<file path="src/rtl/apb_req_arbiter_pkg.sv">
// Shared APB front-end definitions: default bus widths and the arbiter FSM encoding.
package apb_defs;

  localparam int NUM_REQ_DEF = 4;
  localparam int ADDR_W_DEF  = 9;
  localparam int DATA_W_DEF  = 8;

  typedef enum logic [1:0] {
    ST_IDLE  = 2'd0,
    ST_ISSUE = 2'd1,
    ST_WAIT  = 2'd2,
    ST_RESP  = 2'd3
  } arb_state_e;

endpackage

</file>
<file path="src/rtl/apb_req_arbiter_rr.sv">
// Combinational round-robin pick: first set request at or after ptr_i, wrapping.
// Zero latency; no backpressure of its own, the caller decides when a grant is used.
module rr_arbiter #(
  parameter int NUM_REQ = 4,
  parameter int ID_W    = $clog2(NUM_REQ)
) (
  input  logic [NUM_REQ-1:0] req_i,
  input  logic [ID_W-1:0]    ptr_i,
  output logic [NUM_REQ-1:0] gnt_o,
  output logic [ID_W-1:0]    win_o,
  output logic               any_o
);

  int idx;

  always_comb begin
    gnt_o = '0;
    win_o = '0;
    any_o = 1'b0;
    idx   = 0;
    for (int k = 0; k < NUM_REQ; k++) begin
      idx = int'(ptr_i) + k;
      if (idx >= NUM_REQ) idx = idx - NUM_REQ;
      if (!any_o && req_i[idx]) begin
        any_o = 1'b1;
        win_o = idx[ID_W-1:0];
      end
    end
    gnt_o[win_o] = any_o;
  end

endmodule

</file>
<file path="src/rtl/apb_req_arbiter.sv">
// Round-robin front end sharing one APB master between NUM_REQ requesters, one command in flight.
// Accept->rsp is 4 cycles plus bus wait states; req_ready is only offered in IDLE.
module apb_req_arbiter
  import apb_defs::*;
#(
  parameter int NUM_REQ = NUM_REQ_DEF,
  parameter int ADDR_W  = ADDR_W_DEF,
  parameter int DATA_W  = DATA_W_DEF
) (
  input  logic                         pclk,
  input  logic                         presetn,
  input  logic [NUM_REQ-1:0]           req_valid,
  output logic [NUM_REQ-1:0]           req_ready,
  input  logic [NUM_REQ-1:0]           req_write,
  input  logic [NUM_REQ*ADDR_W-1:0]    req_addr,
  input  logic [NUM_REQ*DATA_W-1:0]    req_wdata,
  output logic                         rsp_valid,
  output logic [$clog2(NUM_REQ)-1:0]   rsp_id,
  output logic [DATA_W-1:0]            rsp_rdata,
  output logic                         rsp_err,
  output logic                         busy,
  output logic                         m_transfer,
  output logic                         m_read,
  output logic                         m_write,
  output logic [ADDR_W-1:0]            m_read_paddr,
  output logic [ADDR_W-1:0]            m_write_paddr,
  output logic [DATA_W-1:0]            m_write_data,
  input  logic                         penable,
  input  logic                         pready,
  input  logic                         pslverr,
  input  logic [DATA_W-1:0]            prdata
);

  localparam int ID_W = $clog2(NUM_REQ);

  arb_state_e          state_q, state_d;
  logic [ID_W-1:0]     ptr_q, ptr_d;
  logic [ID_W-1:0]     id_q, id_d;
  logic                wr_q, wr_d;
  logic [ADDR_W-1:0]   addr_q, addr_d;
  logic [DATA_W-1:0]   wdata_q, wdata_d;
  logic [DATA_W-1:0]   rdata_q, rdata_d;
  logic                err_q, err_d;

  logic [NUM_REQ-1:0]  gnt;
  logic [ID_W-1:0]     win;
  logic                any_req;
  logic                drive;

  rr_arbiter #(
    .NUM_REQ (NUM_REQ),
    .ID_W    (ID_W)
  ) u_rr (
    .req_i   (req_valid),
    .ptr_i   (ptr_q),
    .gnt_o   (gnt),
    .win_o   (win),
    .any_o   (any_req)
  );

  always_comb begin
    state_d   = state_q;
    ptr_d     = ptr_q;
    id_d      = id_q;
    wr_d      = wr_q;
    addr_d    = addr_q;
    wdata_d   = wdata_q;
    rdata_d   = rdata_q;
    err_d     = err_q;
    req_ready = '0;
    case (state_q)
      ST_IDLE: begin
        // Gated by presetn so a requester is never told it was accepted while reset holds us.
        if (any_req && presetn) begin
          req_ready = gnt;
          id_d      = win;
          wr_d      = req_write[win];
          addr_d    = req_addr[int'(win)*ADDR_W +: ADDR_W];
          wdata_d   = req_wdata[int'(win)*DATA_W +: DATA_W];
          state_d   = ST_ISSUE;
        end
      end
      ST_ISSUE: state_d = ST_WAIT;
      ST_WAIT: begin
        if (penable && pready) begin
          rdata_d = wr_q ? '0 : prdata;
          err_d   = pslverr;
          state_d = ST_RESP;
        end
      end
      ST_RESP: begin
        ptr_d   = (id_q == ID_W'(NUM_REQ - 1)) ? '0 : id_q + 1'b1;
        state_d = ST_IDLE;
      end
      default: state_d = ST_IDLE;
    endcase
  end

  always_ff @(posedge pclk) begin
    if (!presetn) begin
      state_q <= ST_IDLE;
      ptr_q   <= '0;
      id_q    <= '0;
      wr_q    <= 1'b0;
      addr_q  <= '0;
      wdata_q <= '0;
      rdata_q <= '0;
      err_q   <= 1'b0;
    end else begin
      state_q <= state_d;
      ptr_q   <= ptr_d;
      id_q    <= id_d;
      wr_q    <= wr_d;
      addr_q  <= addr_d;
      wdata_q <= wdata_d;
      rdata_q <= rdata_d;
      err_q   <= err_d;
    end
  end

  assign drive         = (state_q == ST_ISSUE) || (state_q == ST_WAIT);
  assign busy          = (state_q != ST_IDLE);
  assign m_transfer    = (state_q == ST_ISSUE);
  assign m_write       = drive &  wr_q;
  assign m_read        = drive & ~wr_q;
  assign m_write_paddr = m_write ? addr_q  : '0;
  assign m_read_paddr  = m_read  ? addr_q  : '0;
  assign m_write_data  = m_write ? wdata_q : '0;

  assign rsp_valid     = (state_q == ST_RESP);
  assign rsp_id        = rsp_valid ? id_q    : '0;
  assign rsp_rdata     = rsp_valid ? rdata_q : '0;
  assign rsp_err       = rsp_valid & err_q;

endmodule

</file>
<file path="config.mk">
export PLATFORM = ihp-sg13g2
export DESIGN_NAME = apb_req_arbiter
export DESIGN_NICKNAME = d
export VERILOG_FILES = /design/src/rtl/apb_req_arbiter_pkg.sv /design/src/rtl/apb_req_arbiter_rr.sv /design/src/rtl/apb_req_arbiter.sv
export SDC_FILE = /design/constraint.sdc
export NUM_CORES = 1
export LEC_CHECK = 0
export BUFFER_PORTS_ARGS = -buffer_cell sg13g2_buf_1
export CELL_PAD_IN_SITES_DETAIL_PLACEMENT = 0
export CELL_PAD_IN_SITES_GLOBAL_PLACEMENT = 1
export CORE_UTILIZATION = 32
export DETAILED_ROUTE_END_ITERATION = 7
export MAX_ROUTING_LAYER = Metal4
export PLACE_DENSITY = 0.77
export RECOVER_POWER = 50
export SETUP_SLACK_MARGIN = 0.15
export SKIP_CTS_REPAIR_TIMING = 1
export SYNTH_ARGS = -nofsm -noshare
export SYNTH_HDL_FRONTEND = slang
export SYNTH_SLANG_ARGS = --single-unit
</file>
<file path="constraint.sdc">
create_clock -name pclk -period 1.14 [get_ports pclk]
set_input_delay 0.057 -clock pclk [delete_from_list [all_inputs] [get_ports pclk]]
set_output_delay 0.057 -clock pclk [all_outputs]
set_load 0.02 [all_outputs]
</file>
==> results by group, run 1 <==
Die
  – Initial core utilization: 0.327
  – Site Rows: 31
  – Top Ports: 135
  – Die outline width: 154 um
  – Die area: 0.0238 mm2
  – Total number of tap cells: 0
  – Die Y: 154 um
  – Core Box Area: 0.0139 mm2

Synth
  – Synth Warn #: 1
  – Share of synthesized area occupied by flip-flops and latches: 0.356
  – Synthesized instance count: 320
  – Syn avg cell area: 14.2 um2
  – Netlist Area Pre-Place: 0.00455 mm2
  – Flip-flop and latch count after synthesis: 33
  – Primary flip-flop cell chosen by synthesis mapping: sg13g2_dfrbpq_1
  – Cell variety after synth: 28

STA
  – Max-fanout violation count: 0
  – Final setup TNS: -4380 ps
  – Final setup skew: 4.53 ps
  – Setup repair after global routing missed its margin: true
  – Slew headroom: 0.910
  – Fraction of the cycle the final worst path needs: 1.16
  – Final critical-path required period: 1320 ps
  – Final hold violation count: 0
  – Maximum achievable frequency: 0.757 GHz
  – Total setup violations reported at the end of the flow: 48
  – Post-layout worst setup margin: -180 ps
  – Least-Margin Pin Slew: 225 ps
  – Fin. max-slew vios: 0

Place
  – Half-perimeter wire length after placement: 11100 um
  – Post-place instance area: 0.00625 mm2
  – Port Buffers: 134
  – Number of cells after detailed placement: 521
  – Routability congestion estimate: 0.741

Finish
  – Ant diodes: 0
  – Final Instance Count excl. Fillers: 564
  – Layout cell share with drive strength beyond 1: 0.220
  – Final cell area excluding filler cells: 0.00725 mm2
  – Total number of nets in the final design: 648
  – Synth-to-layout area growth: 59.5%
  – Final core utilization: 0.522

Worst setup path
  – Worst R2R Path Depth: 9
  – Worst setup EP type: flip-flop
  – Worst Path Class, Setup: reg2reg
  – Worst path arrival time: 1430 ps
  – Data required, critical path: 1250 ps
  – Top fanout value on the critical path: 8
  – RR Startpoint: ptr_q[1]
  – Setup slack of the most critical reg-to-reg path: -180 ps
  – Category of the worst setup path launch point: flip-flop
  – Endpoint of the worst register-to-register path: wdata_q[7]

Clock network
  – TritonCTS Buffers: 9
  – Worst-Skew Late Latency: 220 ps
  – Total number of clock tree sinks: 33
  – CTS root buffer: sg13g2_buf_4
  – Max H-tree Level: 3
  – Clock tree from TritonCTS: done
  – Clock-pin transition on the worst setup and hold timing paths: 40 ps
  – Deepest clock path buffer count: 2

GRT
  – Global routing usage summed across all routing layers: 0.104
  – Total congestion overflow: 0
  – Initial antenna violation count: 0
  – First-pass GRT wire length: 20000 um
  – Via count of the first global-routing pass: 3030
  – Maximum number of pins on one net before global-route repair: 9

Power
  – Static power due to leakage: 0.463 uW
  – Pwr/cell area: 514 mW/mm2
  – Worst voltage drop across the vdd grid: 16.0 mV

Detailed routing
  – Number of violations reported at the end of detailed-routing iteration 0: 155
  – Detail Route Antenna Nets: 0
  – Vias: 3027
  – DRC violations left: 0
  – DR pass1 iterations: 4
  – Sum of routed wire length over all layers: 13800 um
  – Routed vias/inst: 5.37
  – Wire length per cell: 24.4 um

Run status
  – Run status: finished, violations left
  – Violated checks: negative setup slack

Min path
  – Cell depth of the worst hold path: 3
  – HP Start: prdata[5]
  – Type of the most critical hold path: in2reg
  – Hold Crit Endpoint: rdata_q[5]

Job
  – Max-cap violations: 0
## cell usage in the layout (no fill, tap or decap)
cell type	instances
sg13g2_a21o_1	2
sg13g2_a21oi_1	17
sg13g2_a21oi_2	7
sg13g2_a221oi_1	19
sg13g2_a22oi_1	8
sg13g2_and2_1	59
sg13g2_and2_2	1
sg13g2_and4_2	1
sg13g2_buf_1	132
sg13g2_buf_16	12
sg13g2_buf_2	56
sg13g2_buf_4	19
sg13g2_buf_8	14
sg13g2_dfrbpq_1	30
sg13g2_dfrbpq_2	3
sg13g2_dlygate4sd3_1	4
sg13g2_inv_1	21
sg13g2_nand2_1	4
sg13g2_nand2_2	2
sg13g2_nand2b_1	3
sg13g2_nand3_1	1
sg13g2_nand3b_1	36
sg13g2_nor2_1	6
sg13g2_nor2_2	5
sg13g2_nor2b_1	1
sg13g2_nor2b_2	1
sg13g2_nor3_2	2
sg13g2_nor4_2	1
sg13g2_o21ai_1	41
sg13g2_or2_1	1
sg13g2_or3_1	19
sg13g2_or4_1	1
sg13g2_tiehi	33
sg13g2_xnor2_1	1
sg13g2_xor2_1	1
## worst max-delay path: stages, from the launching register on
cell	delay, ps
sg13g2_dfrbpq_2	210
sg13g2_nand2_2	60
sg13g2_a221oi_1	210
sg13g2_buf_8	160
sg13g2_buf_16	80
sg13g2_buf_16	70
sg13g2_buf_8	70
sg13g2_o21ai_1	60
sg13g2_a221oi_1	170
sg13g2_or3_1	120
## Yosys cell counts, types with 2 or more instances
cell	instances	share of area
sg13g2_a21o_1	2	0.0056
sg13g2_and2_1	60	0.12
sg13g2_or3_1	19	0.053
sg13g2_nand3b_1	36	0.10
sg13g2_a221oi_1	19	0.061
sg13g2_buf_2	6	0.012
sg13g2_nor3_1	2	0.0040
sg13g2_nor2_1	9	0.014
sg13g2_o21ai_1	41	0.082
sg13g2_nor2_2	2	0.0048
sg13g2_nor2b_1	2	0.0040
sg13g2_buf_8	5	0.026
sg13g2_nand2_1	6	0.0096
sg13g2_nand2b_1	3	0.0060
sg13g2_a21oi_1	24	0.048
sg13g2_a22oi_1	8	0.019
sg13g2_dfrbpq_1	33	0.36
sg13g2_inv_1	14	0.017
sg13g2_buf_1	20	0.032
## layout make-up
class                           instances  area [um2]
Clock buffer                            9         131
Sequential cell                        33        1620
Tie cell                               33         240
Clock inverter                          7        38.1
Fill cell                             837        6640
Inverter                               14        76.2
Timing Repair Buffer                  228        2550
Multi-Input combinational cell        240        2590
## sequential cells by signal, summed over array words and instances, names as in the netlist
| name | count |
|---|---|
| state_q | 2 |
| addr_q | 9 |
| err_q | 1 |
| ptr_q | 2 |
| wdata_q | 8 |
| rdata_q | 8 |
| wr_q | 1 |
| id_q | 2 |
## power breakdown
part,total [uW],switching [uW],internal (uW)
logic,1250,603,650
registers,1860,68.6,1790
clock network,612,305,308
total,3730,976,2750
## per-stage QoR
stage                     hold WS [ps]  setup WS [ps]  total power, uW
final                             13.2           -180             3730
after global routing              1.41           -273             3940
after CTS                        -4.31           -256             3540
after detailed placement           238           -117             2910
after global placement             233          -95.1             2890
after floorplan                    142           30.8             2520
## routing by layer
layer / up-vias / GRT usage / wire length (um)
Metal1: 1610 / - / -
Metal2: 1364 / 0.189 / 7530
Metal3: 53 / 0.118 / 5980
Metal4: 0 / 0 / 257
Metal5: - / - / 0
## worst max-delay path by stage
stage | from | to | slack (ps) | cells past startpoint
final | ptr_q[1] | wdata_q[7] | -180 | 9
after global routing | state_q[1] | req_ready[3] | -270 | 7
after CTS | ptr_q[1] | req_ready[3] | -260 | 8
after detailed placement | ptr_q[1] | wdata_q[7] | -120 | 8
after global placement | ptr_q[1] | wdata_q[3] | -100 | 8
after floorplan | ptr_q[1] | addr_q[3] | 30 | 7
## cells by family (layout without fill, tap and decap cells)
| kind of cell | Yosys count | after routing | share of synthesized area |
|---|---|---|---|
| AOI/OAI and AO/OA | 94 | 94 | 0.215 |
| other | 1 | 33 | 0.00160 |
| DFF | 33 | 33 | 0.356 |
| xor gates and xnor gates | 2 | 2 | 0.00639 |
| buffers and inverters | 46 | 258 | 0.0898 |
| and+or+nand+nor | 144 | 144 | 0.331 |
No activity file was read; power rests on OpenSTA's default activity.
==> inputs of run 2 (changes only) <==
- PLACE_DENSITY: 0.77 -> 0.87
==> run 2 against run 1 <==
Against the previous run: the flow still finishes with violations (negative setup slack); hold slack improved by 1.9 ps; global-route usage about the same; setup slack got worse by 41 ps; final cell count decreased by 1.1%; highest routed layer unchanged; clock-buffer cell count unchanged; clock skew increased by 3.5 ps; utilization decreased by 0.37 points; sequential cell count unchanged; sequential power about the same; register-to-register slack got worse by 20 ps.
==> results by group, run 2 (synthesis gave the netlist of run 1 again) <==
Finish
  – Most common cell after layout, fill and taps aside: sg13g2_buf_1
  – Max FFs per register: 9 (unchanged)
  – Biggest regs: addr_q (9), rdata_q (8), wdata_q (8)
  – Layout cell share with drive strength beyond 1: 0.215 (-0.00480)
  – Total number of nets in the final design: 642 (-0.93%)
  – Final Instance Count excl. Fillers: 558 (-1.1%)
  – Seq. cell area: 0.00162 mm2 (+0.11%)
  – Most frequent cells in the layout: sg13g2_buf_1, sg13g2_and2_1, sg13g2_o21ai_1
  – Register with the most flip-flops: addr_q
  – Synth-to-layout area growth: 58.4%
  – Final cell area excluding filler cells: 0.00720 mm2 (-0.70%)
  – Multi-input gate area in the final layout: 0.00262 mm2 (+0.98%)
  – Fill count: 824 (-1.6%)
  – Ant diodes: 0 (unchanged)

Detailed routing
  – Routed vias/inst: 5.44 (+1.4%)
  – Vias: 3038 (+0.36%)
  – Number of violations reported at the end of detailed-routing iteration 0: 130 (-16%)
  – Wire length per cell: 25.0 um (+2.4%)
  – Detail Route Antenna Nets: 0 (unchanged)
  – Sum of routed wire length over all layers: 14000 um (+1.3%)
  – Metal3 wire len: 5880 um (-1.8%)
  – WL Metal2: 7400 um (-1.7%)
  – Detailed-routed wire length on Metal4: 673 um (+160%)
  – DR pass1 iterations: 4 (unchanged)
  – Highest signal layer in the routed design: Metal4
  – DRC violations left: 0 (unchanged)

Worst setup path
  – Worst Path Class, Setup: reg2out
  – Worst path arrival time: 1300 ps (-130 ps)
  – Category of the worst setup path launch point: flip-flop
  – Data required, critical path: 1080 ps (-170 ps)
  – Top fanout value on the critical path: 7 (-1)
  – Worst setup EP type: output pin

Die
  – Die area: 0.0238 mm2 (unchanged)
  – Die outline width: 154 um (unchanged)
  – Core Box Area: 0.0139 mm2 (unchanged)
  – Top Ports: 135 (unchanged)
  – Site Rows: 31 (unchanged)
  – Die Y: 154 um (unchanged)
  – Total number of tap cells: 0 (unchanged)
  – Initial core utilization: 0.327 (unchanged)

STA
  – Final setup TNS: -2220 ps (+2150 ps)
  – Fin. max-slew vios: 0 (unchanged)
  – Total setup violations reported at the end of the flow: 22 (-54%)
  – Maximum achievable frequency: 0.734 GHz (-3.0%)
  – Fraction of the cycle the final worst path needs: 1.19 (+0.0363)
  – Final hold violation count: 0 (unchanged)
  – Setup repair after global routing missed its margin: true
  – Final critical-path required period: 1360 ps (+41.4 ps)
  – Post-layout worst setup margin: -222 ps (-41.4 ps)
  – Slew headroom: 0.910 (about the same)
  – Max-fanout violation count: 0 (unchanged)
  – Final setup skew: 8.00 ps (+3.47 ps)
  – Least-Margin Pin Slew: 226 ps (+0.891 ps)

Place
  – Port Buffers: 134 (unchanged)
  – Number of cells after detailed placement: 517 (-0.77%)
  – Post-place instance area: 0.00621 mm2 (-0.61%)
  – Half-perimeter wire length after placement: 11100 um (about the same)
  – Routability congestion estimate: 0.729 (-1.7%)

Clock network
  – TritonCTS Buffers: 9 (unchanged)
  – Deepest clock path buffer count: 2 (unchanged)
  – Clock tree from TritonCTS: done
  – CTS root buffer: sg13g2_buf_4
  – Max H-tree Level: 3 (unchanged)
  – Total number of clock tree sinks: 33 (unchanged)
  – Clock-pin transition on the worst setup and hold timing paths: 40 ps (about the same)
  – Worst-Skew Late Latency: 230 ps (about the same)

Power
  – Static power due to leakage: 0.470 uW (+1.4%)
  – Worst voltage drop across the vdd grid: 8.94 mV (-44%)
  – Pwr/cell area: 528 mW/mm2 (+2.6%)
  – Overall power after layout: 3800 uW (+1.9%)

GRT
  – Maximum number of pins on one net before global-route repair: 9 (unchanged)
  – Initial antenna violation count: 0 (unchanged)
  – Via count of the first global-routing pass: 3008 (-0.73%)
  – First-pass GRT wire length: 20000 um (+0.29%)
  – Global routing usage summed across all routing layers: 0.104 (about the same)
  – Total congestion overflow: 0 (unchanged)

Run status
  – Run status: finished, violations left
  – Violated checks: negative setup slack

Min path
  – Type of the most critical hold path: in2reg

Job
  – Max-cap violations: 0 (unchanged)
==> run 2: path summary, 6_finish.rpt <==
path | endpoint | cells after the start | from | slack, ps
max | req_ready[1] | 6 | state_q[0] | -220
min | rdata_q[5] | 3 | prdata[5] | 20
max reg2reg | wdata_q[1] | 9 | state_q[0] | -200
min reg2reg | err_q | 2 | err_q | 320
==> run 2: where the power goes <==
| group | switching (uW) | internal (uW) |
|---|---|---|
| sequential | 70.8 | 1790 |
| combinational | 618 | 693 |
| clock | 316 | 308 |
==> run 2: layout make-up <==
type,count,share of cell area
Clock inverter,7,0.00529
Tie cell,33,0.0333
Timing Repair Buffer,222,0.344
Sequential cell,33,0.226
Clock buffer,9,0.0181
Inverter,14,0.0106
Multi-Input combinational cell,240,0.363
==> run 2: worst max-delay path: stages (launching register included) <==
cell,delay [ps]
sg13g2_dfrbpq_2,200
sg13g2_or2_1,110
sg13g2_or3_1,180
sg13g2_or4_1,280
sg13g2_buf_4,130
sg13g2_nor2_2,70
sg13g2_buf_2,110
==> run 2: routing by layer <==
layer / up-vias / GRT usage
Metal4: 0 / 0.00270
Metal5: - / -
Metal3: 91 / 0.118
Metal1: 1595 / -
Metal2: 1352 / 0.187
==> run 2: stage by stage <==
stage / util / setup slack (ps) / hold slack [ps]
global placement: 0.447 / -54.0 / 232
finish: 0.518 / -222 / 15.1
global route: 0.518 / -315 / 3.30
detailed placement: 0.447 / -61.5 / 236
CTS: 0.459 / -266 / -10.6
floorplan: - / 30.8 / 142
==> inputs of run 3 (changes only) <==
- ABC_CLOCK_PERIOD_IN_PS: default -> 1140
- CORE_UTILIZATION: 32 -> 33
- CTS_BUF_LIST: default -> sg13g2_buf_4
- PLACE_DENSITY: 0.87 -> 0.89
==> run 3 against run 2 <==
Against the previous run: the flow still finishes with violations (negative setup slack); sequential power is essentially flat; sequential cell count stayed put; first-iteration DRC count fell by 28%; final cell count did not move; die area is 2.3% lower; hold slack worse by 4.4 ps; non-clock buffer count unchanged; wire length shrank 3.2%; critical endpoint is now addr_q[6]; largest power group unchanged.
==> results by group, run 3 (synthesis gave the netlist of run 1 again) <==
Detailed routing
  – DR pass1 iterations: 4 (unchanged)
  – Sum of routed wire length over all layers: 13500 um (-3.2%)
  – Detail Route Antenna Nets: 0 (unchanged)
  – Vias: 3048 (+0.33%)
  – DRC violations left: 0 (unchanged)
  – WL Metal2: 7170 um (-3.2%)
  – Wire length per cell: 24.2 um (-3.2%)
  – Metal3 wire len: 5930 um (+0.88%)
  – Detailed-routed wire length on Metal4: 411 um (-39%)
  – Number of violations reported at the end of detailed-routing iteration 0: 94 (-28%)
  – Routed vias/inst: 5.46 (+0.33%)

Finish
  – Total number of nets in the final design: 642 (unchanged)
  – Most common cell after layout, fill and taps aside: sg13g2_buf_1
  – Fill count: 794 (-3.6%)
  – Final cell area excluding filler cells: 0.00714 mm2 (-0.83%)
  – Max FFs per register: 9 (unchanged)
  – Ant diodes: 0 (unchanged)
  – Register with the most flip-flops: addr_q
  – Synth-to-layout area growth: 57.0%
  – Most frequent cells in the layout: sg13g2_buf_1, sg13g2_and2_1, sg13g2_buf_2
  – Biggest regs: addr_q (9), rdata_q (8), wdata_q (8)
  – Final core utilization: 0.540 (+0.0216)
  – Layout cell share with drive strength beyond 1: 0.226 (+0.0108)

Job
  – Max-cap violations: 0 (unchanged)

Worst setup path
  – Worst R2R Path Depth: 9 (unchanged)
  – Endpoint of the worst register-to-register path: addr_q[6]
  – RR Startpoint: state_q[1]
  – Worst path arrival time: 1460 ps (+160 ps)
  – Category of the worst setup path launch point: flip-flop
  – Data required, critical path: 1250 ps (+170 ps)
  – Worst setup EP type: flip-flop
  – Crit-path slowest cell: sg13g2_or4_1
  – Top fanout value on the critical path: 5 (-2)
  – Ordered cell list for the critical path: or2_1 > or3_1 > or4_1 > buf_8 > buf_16 > buf_1 > buf_16 > a21oi_1 > or3_1
  – Startpoint of the worst setup timing path: state_q[1]
  – Critical path's largest stage delay: 240 ps (-40 ps)
  – Worst Path Class, Setup: reg2reg
  – Setup slack of the most critical reg-to-reg path: -210 ps (about the same)
  – Last element of the critical path: addr_q[6]

STA
  – Fin. max-slew vios: 0 (unchanged)
  – Setup repair after global routing missed its margin: true
  – Total setup violations reported at the end of the flow: 48 (+120%)
  – Final hold violation count: 0 (unchanged)
  – Least-Margin Pin Slew: 218 ps (-7.92 ps)
  – Final setup skew: 4.18 ps (-3.82 ps)
  – Maximum achievable frequency: 0.740 GHz (+0.75%)
  – Final setup TNS: -3750 ps (-1530 ps)
  – Post-layout worst setup margin: -212 ps (+10.2 ps)
  – Max-fanout violation count: 0 (unchanged)
  – Slew headroom: 0.913 (+0.00316)
  – Fraction of the cycle the final worst path needs: 1.19 (-0.00893)
  – Final critical-path required period: 1350 ps (-10.2 ps)

GRT
  – Maximum number of pins on one net before global-route repair: 9 (unchanged)
  – Global routing usage summed across all routing layers: 0.103 (-0.000794)
  – Via count of the first global-routing pass: 3077 (+2.3%)
  – Total congestion overflow: 0 (unchanged)
  – Initial antenna violation count: 0 (unchanged)
  – First-pass GRT wire length: 19700 um (-1.4%)

Run status
  – Run status: finished, violations left
  – Violated checks: negative setup slack

Power
  – Logic pwr share: 0.341 (-0.004)
  – Share of power burned in registers: 0.496 (+0.005)
  – Sw frac: 0.262 (-0.00268)
  – Total net switching power: 978 uW (-2.6%)
  – Pwr/cell area: 524 mW/mm2 (-0.74%)
  – Worst voltage drop across the vdd grid: 8.76 mV (-2.0%)
  – Internal cell power: 2760 uW (-1.2%)
  – Part of the total power dissipated in the clock network: 0.163 (about the same)
  – Static power due to leakage: 0.426 uW (-9.2%)
  – Overall power after layout: 3740 uW (-1.6%)

Die
  – Core Box Area: 0.0132 mm2 (-4.8%)
  – Die area: 0.0232 mm2 (-2.3%)
  – Total number of tap cells: 0 (unchanged)
  – Initial core utilization: 0.344 (+0.0165)
  – Die outline width: 152 um (-1.2%)
  – Site Rows: 30 (-3.2%)
  – Die Y: 152 um (-1.2%)
  – Top Ports: 135 (unchanged)

Place
  – Half-perimeter wire length after placement: 11000 um (-0.51%)
  – Dpl ws: -87.6 ps (-26.1 ps)
  – Port Buffers: 134 (unchanged)
  – Routability congestion estimate: 0.734 (+0.73%)
  – Post-place instance area: 0.00627 mm2 (+0.85%)

Clock network
  – Clock-pin transition on the worst setup and hold timing paths: 40 ps (about the same)
  – Clock tree from TritonCTS: done
  – Max H-tree Level: 3 (unchanged)
  – CTS root buffer: sg13g2_buf_4
  – Deepest clock path buffer count: 2 (unchanged)
  – TritonCTS Buffers: 9 (unchanged)
  – Total number of clock tree sinks: 33 (unchanged)
  – Worst-Skew Late Latency: 220 ps (about the same)

Min path
  – Type of the most critical hold path: in2reg
-- run 3: worst min path at each step --
stage	startpoint	endpoint	slack [ps]	cells after the start
finish	pslverr	err_q	10	3
global route	prdata[3]	rdata_q[3]	0.3	3
CTS	pslverr	err_q	0.07	3
detailed placement	pslverr	err_q	240	3
global placement	pslverr	err_q	230	3
floorplan	presetn	state_q[0]	140	2
-- run 3: cell type report --
| class | instances | area (um2) | area share |
|---|---|---|---|
| Clock inverter | 7 | 38.1 | 0.00534 |
| Inverter | 14 | 78.0 | 0.0109 |
| Tie cell | 33 | 240 | 0.0336 |
| Clock buffer | 9 | 131 | 0.0183 |
| Multi-Input combinational cell | 240 | 2600 | 0.365 |
| Sequential cell | 33 | 1620 | 0.228 |
| Timing Repair Buffer | 222 | 2430 | 0.340 |
-- run 3: critical path: cells and delay by family, from the launching register on --
kind	cells	cell delay (ps)
AO/OA/AOI/OAI	1	60
buffers and inverters	4	360
flip-flops	1	180
AND/OR/NAND/NOR	4	630
-- run 3: through the flow --
stage,hold WS [ps],std cells
after floorplan,142,352
after CTS,0.0713,537
after global placement,235,521
after global routing,0.267,558
final,10.7,558
after detailed placement,239,521
-- run 3: power groups by stage --
stage	sequential [uW]	clock (uW)	combinational, uW
after CTS	1850	630	1080
after global routing	1870	677	1380
final	1860	608	1270
after global placement	1870	0	1050
after detailed placement	1870	0	1070
after floorplan	1860	0	666
-- run 3: routing by layer --
layer,global-route usage,up-vias,share of wire
Metal1,-,1597,-
Metal2,0.179,1357,0.53
Metal3,0.121,94,0.44
Metal4,0.00293,0,0.030
Metal5,-,-,0
